<file path="config.mk">
export PLATFORM = asap7
export DESIGN_NAME = nf_pulse_shaper
export DESIGN_NICKNAME = d
export VERILOG_FILES = /design/src/rtl/nf_pulse_shaper.sv
export SDC_FILE = /design/constraint.sdc
export NUM_CORES = 1
export LEC_CHECK = 0
export ABC_CLOCK_PERIOD_IN_PS = 400
export BUFFER_PORTS_ARGS = -buffer_cell BUFx4_ASAP7_75t_R
export CORE_ASPECT_RATIO = 1.5
export CORE_MARGIN = 1
export CORE_UTILIZATION = 38
export CORNER = BC
export DETAILED_ROUTE_END_ITERATION = 6
export PLACE_DENSITY = 0.54
export SYNTH_ARGS = -nofsm -noshare
export SYNTH_HDL_FRONTEND = slang
export SYNTH_SLANG_ARGS = --single-unit
</file>
<file path="constraint.sdc">
# times in ps, capacitances in fF
create_clock -name CLK -period 400 [get_ports CLK]
set_input_delay 40 -clock CLK [delete_from_list [all_inputs] [get_ports CLK]]
set_output_delay 40 -clock CLK [all_outputs]
set_load 2 [all_outputs]
</file>
<file path="src/rtl/nf_pulse_shaper.sv">
// Minimum-pulse-width output driver: NFOUT follows REQ_LVL but holds every level >= HOLD_CYC clocks.
// Optional macro NFO_SYNC_EN inserts a 2-flop synchronizer on REQ_LVL.
module nf_pulse_shaper #(
    parameter int unsigned HOLD_CYC = 40,
    parameter int unsigned CNT_W    = 8
) (
    input  logic CLK,
    input  logic RESETB,
    input  logic EN,
    input  logic REQ_LVL,
    output logic NFOUT,
    output logic BUSY,
    output logic PEND,
    output logic LOST
);

    typedef enum logic {
        IDLE = 1'b0,
        HOLD = 1'b1
    } state_t;

    localparam logic [CNT_W-1:0] RELOAD = CNT_W'(HOLD_CYC - 1);

    state_t           state, state_nx;
    logic [CNT_W-1:0] cnt, cnt_nx;
    logic             seen, seen_nx;
    logic             nfout_nx;
    logic             lost_nx;
    logic             req_s;
    logic             req_e;
    logic             diff;

`ifdef NFO_SYNC_EN
    logic [1:0] sync_q;

    always_ff @(posedge CLK or negedge RESETB) begin
        if (!RESETB) begin
            sync_q <= '0;
        end else begin
            sync_q <= {sync_q[0], REQ_LVL};
        end
    end

    assign req_s = sync_q[1];
`else
    assign req_s = REQ_LVL;
`endif

    // With EN low the request mirrors the output, so no new transition can start.
    assign req_e = EN ? req_s : NFOUT;
    assign diff  = req_e ^ NFOUT;
    assign BUSY  = (state == HOLD);
    assign PEND  = BUSY & diff;

    always_ff @(posedge CLK or negedge RESETB) begin
        if (!RESETB) begin
            state <= IDLE;
            cnt   <= '0;
            seen  <= 1'b0;
            NFOUT <= 1'b0;
            LOST  <= 1'b0;
        end else begin
            state <= state_nx;
            cnt   <= cnt_nx;
            seen  <= seen_nx;
            NFOUT <= nfout_nx;
            LOST  <= lost_nx;
        end
    end

    always_comb begin
        state_nx = state;
        cnt_nx   = cnt;
        seen_nx  = seen;
        nfout_nx = NFOUT;
        lost_nx  = 1'b0;
        case (state)
            IDLE: begin
                if (diff) begin
                    nfout_nx = ~NFOUT;
                    cnt_nx   = RELOAD;
                    seen_nx  = 1'b0;
                    state_nx = HOLD;
                end
            end
            HOLD: begin
                if (cnt != '0) begin
                    cnt_nx = cnt - 1'b1;
                    if (diff) begin
                        seen_nx = 1'b1;
                    end
                end else if (diff) begin
                    // Expiry with a pending request: toggle again without an idle gap.
                    nfout_nx = ~NFOUT;
                    cnt_nx   = RELOAD;
                    seen_nx  = 1'b0;
                end else begin
                    lost_nx  = seen;
                    seen_nx  = 1'b0;
                    state_nx = IDLE;
                end
            end
            default: state_nx = IDLE;
        endcase
    end

endmodule

</file>
<file path="asap7_excerpts/config.mk">
# Some lines of asap7/config.mk
# The design's config.mk overrides what is set with ?=.
export DONT_USE_CELLS          = *x1p*_ASAP7* *xp*_ASAP7*
export DONT_USE_CELLS          += SDF* ICG*
export MIN_ROUTING_LAYER       ?= M2
export MIN_CLK_ROUTING_LAYER   ?= M4
export MAX_ROUTING_LAYER       ?= M7
</file>
<file path="asap7_excerpts/tech.lef">
# Some lines of asap7/lef/asap7_tech_1x_201209.lef
LAYER M1
  TYPE ROUTING ;
  DIRECTION VERTICAL ;
  PITCH 0.036 ;
  WIDTH 0.018 ;
END M1
LAYER M2
  TYPE ROUTING ;
  DIRECTION HORIZONTAL ;
  WIDTH 0.018 ;
  PITCH 0.045 0.036 ;
END M2
LAYER M3
  TYPE ROUTING ;
  DIRECTION VERTICAL ;
  PITCH 0.036 ;
  WIDTH 0.018 ;
END M3
LAYER M4
  TYPE ROUTING ;
  DIRECTION HORIZONTAL ;
  PITCH 0.048 ;
  WIDTH 0.024 ;
END M4
LAYER M5
  TYPE ROUTING ;
  DIRECTION VERTICAL ;
  PITCH 0.048 ;
  WIDTH 0.024 ;
END M5
LAYER M6
  TYPE ROUTING ;
  DIRECTION HORIZONTAL ;
  PITCH 0.064 ;
  WIDTH 0.032 ;
END M6
LAYER M7
  TYPE ROUTING ;
  DIRECTION VERTICAL ;
  PITCH 0.064 ;
  WIDTH 0.032 ;
  TYPE ROUTING ;
  DIRECTION VERTICAL ;
END M7
# Some lines of asap7/lef/asap7sc7p5t_28_R_1x_220121a.lef
SITE asap7sc7p5t
  CLASS CORE ;
  SIZE 0.054 BY 0.270 ;
END asap7sc7p5t
</file>
<file path="asap7_excerpts/setRC.tcl">
# Some lines of asap7/setRC.tcl
# Resistance in kohm and capacitance in fF, per um of wire. Final timing uses extracted values instead.
set_layer_rc -layer M2 -resistance 4.62311E-02 -capacitance 1.84542E-01
set_layer_rc -layer M3 -resistance 3.63251E-02 -capacitance 1.53955E-01
set_layer_rc -layer M4 -resistance 2.03083E-02 -capacitance 1.89434E-01
set_layer_rc -layer M5 -resistance 1.93005E-02 -capacitance 1.71593E-01
set_layer_rc -layer M6 -resistance 1.18619E-02 -capacitance 1.76146E-01
set_layer_rc -layer M7 -resistance 1.25311E-02 -capacitance 1.47030E-01
set_wire_rc -signal -resistance 3.23151E-02 -capacitance 1.73323E-01
set_wire_rc -clock -resistance 5.13971E-02 -capacitance 1.44549E-01
</file>
<file path="asap7_excerpts/cells.lib">
/* An excerpt, not the whole library; the values are those that the flow read. It holds, for a
   selection of cell families, the type with the most instances after synthesis of the first run. It
   also covers part of the worst setup path after layout of the first run. Delay tables are given
   for some arcs of that path. Units and nominal conditions, the same in each file, are given once.
   Other cells, attributes and tables are omitted. */
/* asap7/lib/NLDM/asap7sc7p5t_AO_RVT_FF_nldm_211120.lib.gz */
library (asap7sc7p5t_AO_RVT_FF_nldm_211120) {
  delay_model : table_lookup;
  capacitive_load_unit (1,ff);
  leakage_power_unit : "1pW";
  time_unit : "1ps";
  voltage_unit : "1V";
  input_threshold_pct_fall : 50;
  input_threshold_pct_rise : 50;
  nom_temperature : 0;
  nom_voltage : 0.77;
  output_threshold_pct_fall : 50;
  output_threshold_pct_rise : 50;
  slew_lower_threshold_pct_fall : 10;
  slew_lower_threshold_pct_rise : 10;
  slew_upper_threshold_pct_fall : 90;
  slew_upper_threshold_pct_rise : 90;
  operating_conditions (PVT_0P77V_0C) {
    process : 1;
    temperature : 0;
    voltage : 0.77;
  }
  cell (AO21x1_ASAP7_75t_R) {
    area : 0.08748;
    leakage_power () {
      value : 82.0151;
    }
    pin (Y) {
      direction : output;
      function : "(A1 * A2) + (B)";
    }
    pin (A1) {
      direction : input;
      capacitance : 0.620008;
    }
    pin (A2) {
      direction : input;
      capacitance : 0.634173;
    }
    pin (B) {
      direction : input;
      capacitance : 0.634463;
    }
  }
}
/* asap7/lib/NLDM/asap7sc7p5t_INVBUF_RVT_FF_nldm_220122.lib.gz */
library (asap7sc7p5t_INVBUF_RVT_FF_nldm_211120) {
  lu_table_template (delay_template_7x7_x1) {
    variable_1 : input_net_transition;
    variable_2 : total_output_net_capacitance;
  }
  cell (BUFx4_ASAP7_75t_R) {
    area : 0.10206;
    pin (Y) {
      direction : output;
      function : "A";
      timing () {
        related_pin : "A";
        timing_sense : positive_unate;
        timing_type : combinational;
        cell_rise (delay_template_7x7_x1) {
          index_1 ("5, 10, 20, 40, 80, 160, 320");
          index_2 ("2.88, 5.76, 11.52, 23.04, 46.08, 92.16, 184.32");
          values ( \
            "17.9418, 20.6091, 25.1072, 33.219, 48.7811, 79.6383, 141.174", \
            "19.4929, 22.2241, 26.7628, 34.855, 50.4022, 81.2992, 142.764", \
            "22.6094, 25.2545, 29.7397, 37.8495, 53.421, 84.278, 145.832", \
            "27.7883, 30.476, 35.002, 43.107, 58.6292, 89.4103, 150.934", \
            "34.7753, 37.6131, 42.2646, 50.5174, 65.9695, 96.7845, 158.318", \
            "43.6238, 46.7362, 51.6279, 59.911, 75.4447, 106.239, 167.872", \
            "54.4614, 57.9455, 63.2893, 71.9323, 87.4687, 118.128, 179.494" \
          );
        }
      }
    }
    pin (A) {
      direction : input;
      capacitance : 0.581966;
    }
  }
  cell (INVx1_ASAP7_75t_R) {
    area : 0.04374;
    leakage_power () {
      value : 32.6162;
    }
    pin (Y) {
      direction : output;
      function : "!A";
    }
    pin (A) {
      direction : input;
      capacitance : 0.683716;
    }
  }
}
/* asap7/lib/NLDM/asap7sc7p5t_SIMPLE_RVT_FF_nldm_211120.lib.gz */
library (asap7sc7p5t_SIMPLE_RVT_FF_nldm_250407) {
  cell (AND3x1_ASAP7_75t_R) {
    area : 0.08748;
    cell_leakage_power : 64.4823;
    leakage_power () {
      value : 64.4823;
    }
    pin (Y) {
      direction : output;
      function : "(A * B * C)";
    }
    pin (A) {
      direction : input;
      capacitance : 0.653322;
    }
    pin (B) {
      direction : input;
      capacitance : 0.612447;
    }
    pin (C) {
      direction : input;
      capacitance : 0.645417;
    }
  }
  cell (NAND2x1_ASAP7_75t_R) {
    area : 0.08748;
    cell_leakage_power : 73.0228;
    leakage_power () {
      value : 73.0228;
    }
    pin (Y) {
      direction : output;
      function : "(!A) + (!B)";
    }
    pin (A) {
      direction : input;
      capacitance : 1.07898;
    }
    pin (B) {
      direction : input;
      capacitance : 1.08055;
    }
  }
}
/* asap7/lib/NLDM/asap7sc7p5t_SEQ_RVT_FF_nldm_220123.lib */
library (asap7sc7p5t_SEQ_RVT_FF_nldm_220123) {
  lu_table_template (delay_template_7x7) {
    variable_1 : input_net_transition;
    variable_2 : total_output_net_capacitance;
  }
  cell (DFFASRHQNx1_ASAP7_75t_R) {
    area : 0.37908;
    leakage_power () {
      value : 190.671;
    }
    pin (QN) {
      direction : output;
      function : "IQN";
      timing () {
        related_pin : "CLK";
        timing_sense : non_unate;
        timing_type : rising_edge;
        cell_fall (delay_template_7x7) {
          index_1 ("5, 10, 20, 40, 80, 160, 320");
          index_2 ("0.72, 1.44, 2.88, 5.76, 11.52, 23.04, 46.08");
          values ( \
            "36.5224, 40.4407, 46.7566, 56.3899, 71.9257, 99.6584, 153.253", \
            "38.0546, 41.9779, 48.2945, 57.9249, 73.4601, 101.169, 154.744", \
            "40.8568, 44.7739, 51.0991, 60.73, 76.2625, 103.966, 157.508", \
            "45.0069, 48.9207, 55.2367, 64.8754, 80.4174, 108.155, 161.747", \
            "50.5199, 54.4289, 60.7485, 70.3828, 85.9414, 113.695, 167.257", \
            "57.7569, 61.6462, 67.9493, 77.5765, 93.1119, 120.851, 174.49", \
            "66.8251, 70.6945, 76.9778, 86.5942, 102.135, 129.85, 183.41" \
          );
        }
      }
    }
    pin (CLK) {
      direction : input;
      capacitance : 0.503152;
    }
    pin (D) {
      direction : input;
      capacitance : 0.623429;
    }
    pin (RESETN) {
      direction : input;
      capacitance : 0.802909;
    }
    pin (SETN) {
      direction : input;
      capacitance : 1.16446;
    }
    ff (IQN,IQNN) {
      clear : "!SETN";
      clocked_on : "CLK";
      next_state : "!D";
      preset : "!RESETN";
    }
  }
}
</file>
## Cells and area after synthesis of the first run, for the excerpt's cell types

Instances and area:

| cell type | number | area (µm²) |
|---|---|---|
| DFFASRHQNx1 | 12 | 4.549 |
| AND3x1 | 10 | 0.875 |
| INVx1 | 9 | 0.394 |
| AO21x1 | 4 | 0.350 |
| NAND2x1 | 4 | 0.350 |
| other types (21) | 29 | 3.747 |
| total | 68 | 10.264 |

## Slew, load and delay along the final worst setup path of the first run

With extracted wires. A load is pins plus wire; the timer also models wire resistance, so a delay can differ from the table's value at that load.

- Path kind: register to output
- Launch clock arrival: 30.5 ps

Arc by arc:

| cell type | pins | transitions | input wire delay (ps) | input transition (ps) | fanout | output load (fF) | arc delay (ps) |
|---|---|---|---|---|---|---|---|
| DFFASRHQNx1 | CLK to QN | rise to fall | 0.0 | 18.0 | 8 | 7.75 | 65.1 |
| INVx2 | A to Y | fall to rise | 0.7 | 52.4 | 9 | 7.75 | 26.4 |
| AND3x1 | B to Y | rise to rise | 0.5 | 36.2 | 1 | 0.60 | 21.3 |
| BUFx4 | A to Y | rise to rise | 0.0 | 8.8 | 1 | 2.17 | 18.4 |

- Data arrival time: 163.2 ps
- Data required time: 360.0 ps
- Setup slack: 196.8 ps

==> results of run 1 <==
-- sequential cells by signal, summed over array words and instances, names as in the netlist --
| signal | flops |
|---|---|
| NFOUT | 1 |
| seen | 1 |
| LOST | 1 |
| cnt | 8 |
| BUSY | 1 |
-- report_power, final --
part | switching (W) | internal (W) | total [W]
registers | 0 | 0.0000339 | 0.0000339
clock network | 0.0000158 | 0.0000213 | 0.0000371
logic | 0.00000354 | 0.00000186 | 0.00000540
total | 0.0000194 | 0.0000570 | 0.0000764
-- worst paths after layout --
path                                        from           endpoint  slack (ps)  cells after the start
worst max-delay path              BUSY$_DFF_PN0_               PEND         197                      3
worst min-delay path                      RESETB   cnt[6]$_DFF_PN0_           7                      1
worst max register to register  cnt[0]$_DFF_PN0_  NFOUT$_DFFE_PN0P_         226                      4
worst min register to register  seen$_DFFE_PN0P_   seen$_DFFE_PN0P_          44                      1
max in group asynchronous                 RESETB   cnt[3]$_DFF_PN0_         379                      1
min in group CLK                              EN  NFOUT$_DFFE_PN0P_          35                      3
-- cell usage after synthesis --
| cell type | number | share of area, % |
|---|---|---|
| DFFASRHQNx1 | 12 | 44 |
| XNOR2x2 | 2 | 3.1 |
| NOR3x1 | 2 | 3.1 |
| AOI21x1 | 2 | 2.3 |
| AND3x1 | 10 | 8.5 |
| OAI22x1 | 1 | 1.4 |
| AND4x2 | 2 | 2.3 |
| AND4x1 | 1 | 0.99 |
| AND2x4 | 1 | 1.4 |
| TIEHIx1 | 1 | 0.43 |
| BUFx6f | 1 | 1.4 |
| BUFx3 | 1 | 0.85 |
| AND5x2 | 1 | 2.8 |
| AND2x2 | 1 | 0.85 |
| AO32x1 | 1 | 1.1 |
| AOI211x1 | 2 | 3.4 |
| OA21x2 | 3 | 3.0 |
| NAND2x1 | 4 | 3.4 |
| AOI22x1 | 1 | 1.4 |
| INVx2 | 1 | 0.57 |
| INVx1 | 9 | 3.8 |
| XOR2x2 | 2 | 3.1 |
| AO21x1 | 4 | 3.4 |
| OR3x1 | 1 | 0.85 |
| AO21x2 | 1 | 0.99 |
| OR3x2 | 1 | 0.99 |
-- per-stage QoR --
step                hold WS [ps]  cells  utilization, %  instance area (um^2)
global placement           44.12    130           48.05                 12.57
finish                     7.420    134           49.55                 12.96
detailed placement         43.69    130           48.05                 12.57
CTS                        8.220    134           49.55                 12.96
global route               8.220    134           49.55                 12.96
floorplan                  23.10     79               -                 10.75
-- logic make-up (layout without fill, tap and decap cells) --
group / count (synthesis) / count (layout) / synth area share, %
simple gates: 24 / 24 / 25.28
flops: 12 / 12 / 44.32
compound gates: 15 / 15 / 17.05
buf+inv: 12 / 21 / 6.676
other cells: 1 / 12 / 0.4261
xor+xnor: 4 / 4 / 6.250
-- final cells by class --
class                   count  share of cell area (%)
inverters                  10                   3.487
clock buffers               4                   3.037
well taps                  46                   10.35
multi-input cells          43                   38.47
repair buffers              7                   5.512
flip-flops and latches     12                   35.10
tie cells                  12                   4.050
-- routing by layer --
metal  routed length [um]  global-route usage [%]  part of all wire [%]
M7                      0                       0                     0
M6                      0                       0                     0
M5                      6                   2.224                   3.5
M4                      9                   1.125                   5.2
M3                     98                   10.25                    57
M2                     59                   8.917                    34
-- worst max-delay path, cell delays in order, from the launching register on --
cell,delay (ps)
DFFASRHQNx1,65
INVx2,26
AND3x1,21
BUFx4,18
==> results.yml, run 1 <==
run_status:
  status: "finished clean"
drt:
  postRouteWirelength_um: 173
  ant_nets: 0
  post-route-drc-count: 0
  first_iter_violations: 4
  post_drt_wl_per_cell_um: 1.291
  vias_per_cell: 5.224
  dr.pass1.iters: 2
  dr_total_vias: 700
sta:
  grt_setup_unrepaired: "false"
  setup_ws_ps: 196.8
  fin_worst_skew_ps: 2.399
  tns_ps: 0
  relSlewSlack_pct: 82.24
  finalHoldViolCount: 0
  clock.fmax_mhz: 4922
  min_period_ps: 203.2
  slew_viol_final: 0
  fin_crit_sh_pct: 50.79
  tightest_slew_ps: 56.82
  setup_viol: 0
logic_synthesis:
  syn_inst: 68
  ys_types: 26
  syn_area_um2: 10.26
  yosysSeqAreaShare_pct: 44.32
  synth-seq-cells: 12
  yosysWarningCount: 1
  avgSynthCellArea_um2: 0.1509
global_route:
  gr-total-overflow: 0
  grt_start_max_net_pins: 13
  grt_pass1_vias: 660
  grt.total_usage_pct: 4.653
  grt_pass1_wl_um: 292
job:
  drv_cap: 0
clock_tree:
  cts_hold_buffers: 0
  cts_resized: 0
  clkTransAtPathRegs_ps: 18
  root_buffer: "BUFx2"
  htree_num_levels: 1
  clock_sinks: 12
  numCtsBuffers: 3
  cts_buffer_depth: 2
  cts_setup_buffers: 0
  clkLatencyLatePin_ps: 31
  cts_tree: "built"
finish:
  fin_nets: 93
  final-seq-area_um2: 4.549
  synthToLayoutAreaGrowth_pct: 26.28
  n_fill_cell: 140
  drive_gt1_share_pct: 29.55
  layout_common_cells: "DFFASRHQNx1 (12), TIEHIx1 (12), AND3x1 (10)"
  num_antenna_cells: 0
  multiInputGateArea_um2: 4.986
place:
  gp_congestion: 0.5114
  post-place-ws_ps: 227.4
  io_buffers: 7
  hpwl_um: 136.9
power_and_ir_drop:
  p_leak_nw: 6.992
  power_density_nw_per_um2: 5893
  vdd_drop_max_v: 0.001790
  total_power_w: 0.00007638
floorplan:
  fp.dieW_um: 6.243
  rows: 23
  die_h_um: 8.365
  coreArea_um2: 26.16
  die_area_um2: 52.22
  io_pins: 8
  start_util_pct: 39.24
critical_path:
  setup.worst_path.end_class: "primary output"
  worstPathArrival_ps: 163
  crit_type: "reg2out"
  startpoint_type: "register"
  crit_fanout: 9
  crit_required_ps: 360
hold_path:
  holdCritPathClass: "in2async"
Note: power is estimated with default switching activity, not from simulation.
==> inputs of run 2 (changes only) <==
Settings changed: ABC_AREA set to 1, ABC_CLOCK_PERIOD_IN_PS 400 to 200.
Clock period 400 ps to 200 ps, I/O delays scaled along.
==> run 2 against run 1 <==
  * Utilization up 1.1 points
  * Clock-buffer cell count shrank 1
  * Sequential share of layout area down 1.2 points
  * Register-to-register slack lost 190 ps
  * Clock skew down 0.81 ps
  * Highest routed layer unchanged
  * Non-clock buffer count up 2
  * Total power grew to 7.3 times the previous value
  * Synthesized area grew 4.7%
  * Sequential cell count unchanged
  * Combinational power rose to 57 times the previous value
  * Worst hold slack lost 6.7 ps
  * Global-route usage shrank 0.082 points
==> results.yml, run 2 <==
critical_path:
  crit_fanout: 4
  worstPathArrival_ps: 153
  crit_type: "reg2out"
  r2r_cells: 5
  rrSetupSlack_ps: 37
  reg2reg_to: "cnt[0]$_DFF_PN0_"
  cp-startpoint: "NFOUT$_DFFE_PN0P_"
  crit_required_ps: 180
  startpoint_type: "register"
  setup.worst_path.end_class: "primary output"
  r2r-start: "cnt[1]$_DFF_PN0_"
job:
  drv_cap: 0
logic_synthesis:
  synth-simple-area-share_pct: 27.82
  yosysWarningCount: 1
  syn_area_um2: 10.75
  synthAdderAreaFrac_pct: 0
  synthTopCellsByCount: "DFFASRHQNx1 (12), NOR2x1 (10), INVx1 (7), OAI21x1 (7)"
  synth_compound_gate_area_share_pct: 18.18
  synth-seq-cells: 12
  ys_types: 20
  yosysSeqAreaShare_pct: 42.33
  synth.largest_area_cell: "DFFASRHQNx1"
  async_reset_ff_share_pct: 100.0
  synth_comb_area_leader: "simple AND/OR/NAND/NOR gates"
  synth-xor-area-share_pct: 4.478
  synth_ff_type: "DFFASRHQNx1"
  yosys-top-cells-area: "DFFASRHQNx1 (42%), NOR2x1 (8.1%), OAI21x1 (7.6%), AOI21x1 (5.4%), NOR3x1 (4.5%)"
  yosysMostFrequentCell: "DFFASRHQNx1"
  avgSynthCellArea_um2: 0.1452
  syn_inst: 74
  synth_top_area_share_pct: 42.33
hold_path:
  holdCritPathClass: "in2async"
sta:
  slew_viol_final: 0
  setup_viol: 0
  fin_crit_sh_pct: 86.61
  relSlewSlack_pct: 81.86
  setup_ws_ps: 26.78
  finalHoldViolCount: 0
  fin_worst_skew_ps: 1.592
  min_period_ps: 173.2
  tns_ps: 0
  tightest_slew_ps: 58.06
  clock.fmax_mhz: 5773
  grt_setup_unrepaired: "false"
finish:
  num_antenna_cells: 0
  top_register: "cnt"
  finalNonFillerCells: 141
  utilization_pct: 50.69
  synthToLayoutAreaGrowth_pct: 24.97
  drive_gt1_share_pct: 27.37
  n_fill_cell: 169
  layout_common_cells: "DFFASRHQNx1 (12), TIEHIx1 (12), NOR2x1 (10)"
  fin_nets: 101
  largest_reg_flops: 8
  postLayoutCellArea_um2: 13.43
place:
  io_buffers: 7
  gp_congestion: 0.4820
  post-place-ws_ps: 38.83
  dp_cells: 137
  hpwl_um: 137
  placedInstanceArea_um2: 13.14
drt:
  vias_per_cell: 4.447
  m2_length_um: 55
  dr.pass1.iters: 2
  dr_total_vias: 627
  first_iter_violations: 10
  highest_layer: "M5"
  post-route-drc-count: 0
  post_drt_wl_per_cell_um: 1.184
  ant_nets: 0
  dr_wl_m3_um: 96
  wl_m4_um: 6
  postRouteWirelength_um: 167
floorplan:
  io_pins: 8
  die_area_um2: 53.97
  coreArea_um2: 26.49
  start_util_pct: 40.56
  fp.dieW_um: 6.341
  die_h_um: 8.512
  rows: 23
power_and_ir_drop:
  vdd_drop_max_v: 0.01137
  power_density_nw_per_um2: 41370
  pwr-share-comb_pct: 55.1
  clkPwrFrac_pct: 8.7
  switchingPower_w: 0.0002559
  seqPwrFrac_pct: 36.2
  p_int_w: 0.0002996
  swShare_pct: 46.07
  p_leak_nw: 6.086
global_route:
  grt_pass1_wl_um: 299
  grt_pass1_vias: 671
  gr-total-overflow: 0
  grt.total_usage_pct: 4.571
  grt_start_max_net_pins: 13
clock_tree:
  cts_setup_buffers: 0
  numCtsBuffers: 3
  cts_tree: "built"
  cts_buffer_depth: 2
  root_buffer: "BUFx2"
  htree_num_levels: 1
  clkTransAtPathRegs_ps: 15
  clkLatencyLatePin_ps: 30
  clock_sinks: 12
run_status:
  status: "finished clean"
==> run 2: cell count changes in the layout (fill, tap and decap cells not counted), moves of 2 or more <==
| cell | delta |
|---|---|
| OR2x2 | +2 |
| NOR2x2 | +3 |
| NOR2x1 | +10 |
| AOI211x1 | -2 |
| INVx1 | -2 |
| OA21x2 | -3 |
| AND4x2 | -2 |
| OAI21x1 | +7 |
| XNOR2x2 | -2 |
| AOI21x1 | +3 |
| AND3x1 | -7 |
==> run 2: per-stage QoR <==
step                      total power (W)  hold WS (ps)
after floorplan                 0.0004755         3.097
after global placement          0.0005114         29.63
after detailed placement        0.0005124         29.62
after CTS                       0.0005615        0.4973
after global routing            0.0005807        0.7593
final                           0.0005555        0.7093
==> run 2: how the worst max path moves through the flow <==
| stage | cells after the start | endpoint | slack, ps |
|---|---|---|---|
| global route | 4 | PEND | 19 |
| global placement | 5 | cnt[2]$_DFF_PN0_ | 40 |
| floorplan | 5 | cnt[1]$_DFF_PN0_ | 48 |
| finish | 4 | PEND | 27 |
| CTS | 4 | PEND | 25 |
| detailed placement | 5 | cnt[2]$_DFF_PN0_ | 39 |
==> run 2: repair_timing <==
item / in CTS / in global routing
endpoints found under the hold margin: 12 / 0
gates resized for setup: 0 / 0
hold buffers: 1 / 0
==> run 2: power groups by stage <==
| stage | combinational (W) | sequential (W) | clock [W] |
|---|---|---|---|
| 2_1_floorplan | 0.000285 | 0.000190 | 0 |
| 3_3_place_gp | 0.000307 | 0.000205 | 0 |
| 3_5_place_dp | 0.000308 | 0.000205 | 0 |
| 4_1_cts | 0.000309 | 0.000202 | 0.0000506 |
| 5_1_grt | 0.000323 | 0.000205 | 0.0000525 |
| 6_report | 0.000306 | 0.000201 | 0.0000485 |
==> run 2: kinds of logic after synthesis <==
| family | after synthesis |
|---|---|
| and+or+nand+nor | 29 |
| DFF | 12 |
| other | 1 |
| AOI/OAI and AO/OA | 17 |
| buffers and inverters | 12 |
| xor gates and xnor gates | 3 |
==> run 2: final cells by class <==
class | count | area, um^2 | share of cell area [%]
clock buffer | 3 | 0.2187 | 1.629
tap | 46 | 1.341 | 9.989
timing repair buffer | 9 | 0.8748 | 6.515
inverter | 10 | 0.4957 | 3.692
tie | 12 | 0.5249 | 3.909
sequential | 12 | 4.549 | 33.88
multi-input combinational | 49 | 5.424 | 40.39
==> run 2: metal layers <==
| layer | GRT usage, % | vias up |
|---|---|---|
| M1 | - | 264 |
| M6 | 0 | 0 |
| M5 | 3.097 | 0 |
| M4 | 1.302 | 10 |
| M3 | 9.964 | 15 |
| M2 | 7.981 | 338 |
| M7 | 0 | - |
==> run 2: worst max-delay path: stages (launching register included) <==
cell and delay, ps:
DFFASRHQNx1 46, INVx3 11, AO21x1 25, NOR3x1 16, BUFx4 25
==> inputs of run 3 (changes only) <==
Settings changed: CORE_ASPECT_RATIO 1.5 to unset, CORE_MARGIN 1 to 0.5, CORE_UTILIZATION 38 to 49, PLACE_DENSITY 0.54 to 0.67.
==> run 3 against run 2 <==
  * Critical path depth is the same
  * Critical endpoint unchanged
  * Non-clock buffer count down 1
  * Setup slack better by 1.9 ps
==> results.yml, run 3 (synthesis gave the netlist of run 2 again) <==
run_status:
  status: "finished clean"
critical_path:
  crit_fanout: 4
  crit_type: "reg2out"
  cp_cell_sequence: "INVx3, AO21x1, NOR3x1, BUFx4"
  crit_required_ps: 180
  slowest_stage: "DFFASRHQNx1"
  slowest_delay_ps: 46
  setup.worst_path.end_class: "primary output"
  startpoint_type: "register"
  worstPathArrival_ps: 151
drt:
  dr.pass1.iters: 2
  post-route-drc-count: 0
  postRouteWirelength_um: 142
  post_drt_wl_per_cell_um: 1.109
  first_iter_violations: 2
  dr_total_vias: 650
  ant_nets: 0
  vias_per_cell: 5.078
finish:
  largest_reg_flops: 8
  drive_gt1_share_pct: 26.60
  utilization_pct: 61.66
  top_register: "cnt"
  layout_common_cells: "DFFASRHQNx1 (12), TIEHIx1 (12), NOR2x1 (10)"
  fin_nets: 100
  num_antenna_cells: 0
  synthToLayoutAreaGrowth_pct: 20.90
  finalNonFillerCells: 128
hold_path:
  holdCritPathClass: "in2async"
power_and_ir_drop:
  vdd_drop_max_v: 0.009332
  total_power_w: 0.0005465
  power_density_nw_per_um2: 42070
  p_leak_nw: 6.021
clock_tree:
  clock_sinks: 12
  cts_resized: 0
  cts_buffer_depth: 2
  cts_tree: "built"
  clkLatencyLatePin_ps: 29
  htree_num_levels: 1
  cts_setup_buffers: 0
  numCtsBuffers: 3
  root_buffer: "BUFx2"
  clkTransAtPathRegs_ps: 16
place:
  hpwl_um: 116
  dp_cells: 124
  io_buffers: 7
  gp_congestion: 0.4839
sta:
  finalHoldViolCount: 0
  min_period_ps: 171.4
  fin_worst_skew_ps: 2.096
  clock.fmax_mhz: 5836
  fin_crit_sh_pct: 85.68
  tns_ps: 0
  relSlewSlack_pct: 82.52
  grt_setup_unrepaired: "false"
  setup_viol: 0
  tightest_slew_ps: 55.94
  fin_worst_hold_slack_ps: 0.5674
  slew_viol_final: 0
floorplan:
  io_pins: 8
  fp.dieW_um: 5.682
  die_h_um: 5.682
  start_util_pct: 51.00
  die_area_um2: 32.29
  coreArea_um2: 21.07
  rows: 17
global_route:
  grt.total_usage_pct: 6.814
  gr-total-overflow: 0
  grt_start_max_net_pins: 13
  grt_pass1_vias: 611
  grt_pass1_wl_um: 251
job:
  drv_cap: 0
[run 3: cell types whose count changed in the layout (fill, tap and decap cells not counted)]
cell / change
BUFx3: -1
[run 3: metal layers]
layer | wire length [um] | global-route usage (%)
M2 | 58 | 15.96
M3 | 74 | 13.14
M4 | 6 | 1.873
M5 | 2 | 2.675
M6 | 0 | 0
M7 | 0 | 0
[run 3: through the flow]
| stage | setup WS (ps) | instance area, um^2 |
|---|---|---|
| 2_1_floorplan | 47.59 | 11.23 |
| 5_1_grt | 23.63 | 12.99 |
| 4_1_cts | 27.44 | 12.99 |
| 6_report | 28.65 | 12.99 |
| 3_3_place_gp | 34.17 | 12.70 |
| 3_5_place_dp | 32.32 | 12.70 |
[run 3: critical path, delay by kind of cell, from the launching register on]
| family | cells | cell delay (ps) |
|---|---|---|
| and+or+nand+nor | 1 | 16 |
| buffers and inverters | 2 | 35 |
| AOI/OAI and AO/OA | 1 | 25 |
| DFF | 1 | 46 |
[run 3: cell type report]
class,count,area (um^2)
tie cells,12,0.5249
fillers,113,8.077
clock buffers,3,0.2187
well taps,34,0.9914
inverters,10,0.4957
repair buffers,8,0.7873
multi-input cells,49,5.424
flip-flops and latches,12,4.549
[run 3: power breakdown]
group          leakage [nW]  total (W)  internal (W)  switching, W
registers              1.39   0.000206      0.000149     0.0000570
logic                  4.50   0.000293      0.000125      0.000167
clock network         0.130  0.0000474     0.0000203     0.0000271
[run 3: path summary, 6_finish.rpt]
path / startpoint / end / slack [ps] / depth (start not counted)
setup / recovery: NFOUT$_DFFE_PN0P_ / PEND / 29 / 4
hold / removal: RESETB / BUSY$_DFF_PN0_ / 0.6 / 2
setup reg to reg: cnt[0]$_DFF_PN0_ / cnt[2]$_DFF_PN0_ / 31 / 5
hold reg to reg: cnt[7]$_DFF_PN0_ / cnt[7]$_DFF_PN0_ / 49 / 2
max in group asynchronous: RESETB / seen$_DFFE_PN0P_ / 186 / 2
min in group CLK: EN / NFOUT$_DFFE_PN0P_ / 9 / 3
[run 3: what timing repair did]
| item | CTS | global route |
|---|---|---|
| hold endpoints to repair | 12 | 0 |
| hold buffers | 1 | 0 |
| endpoints found under the setup margin | 0 | 0 |
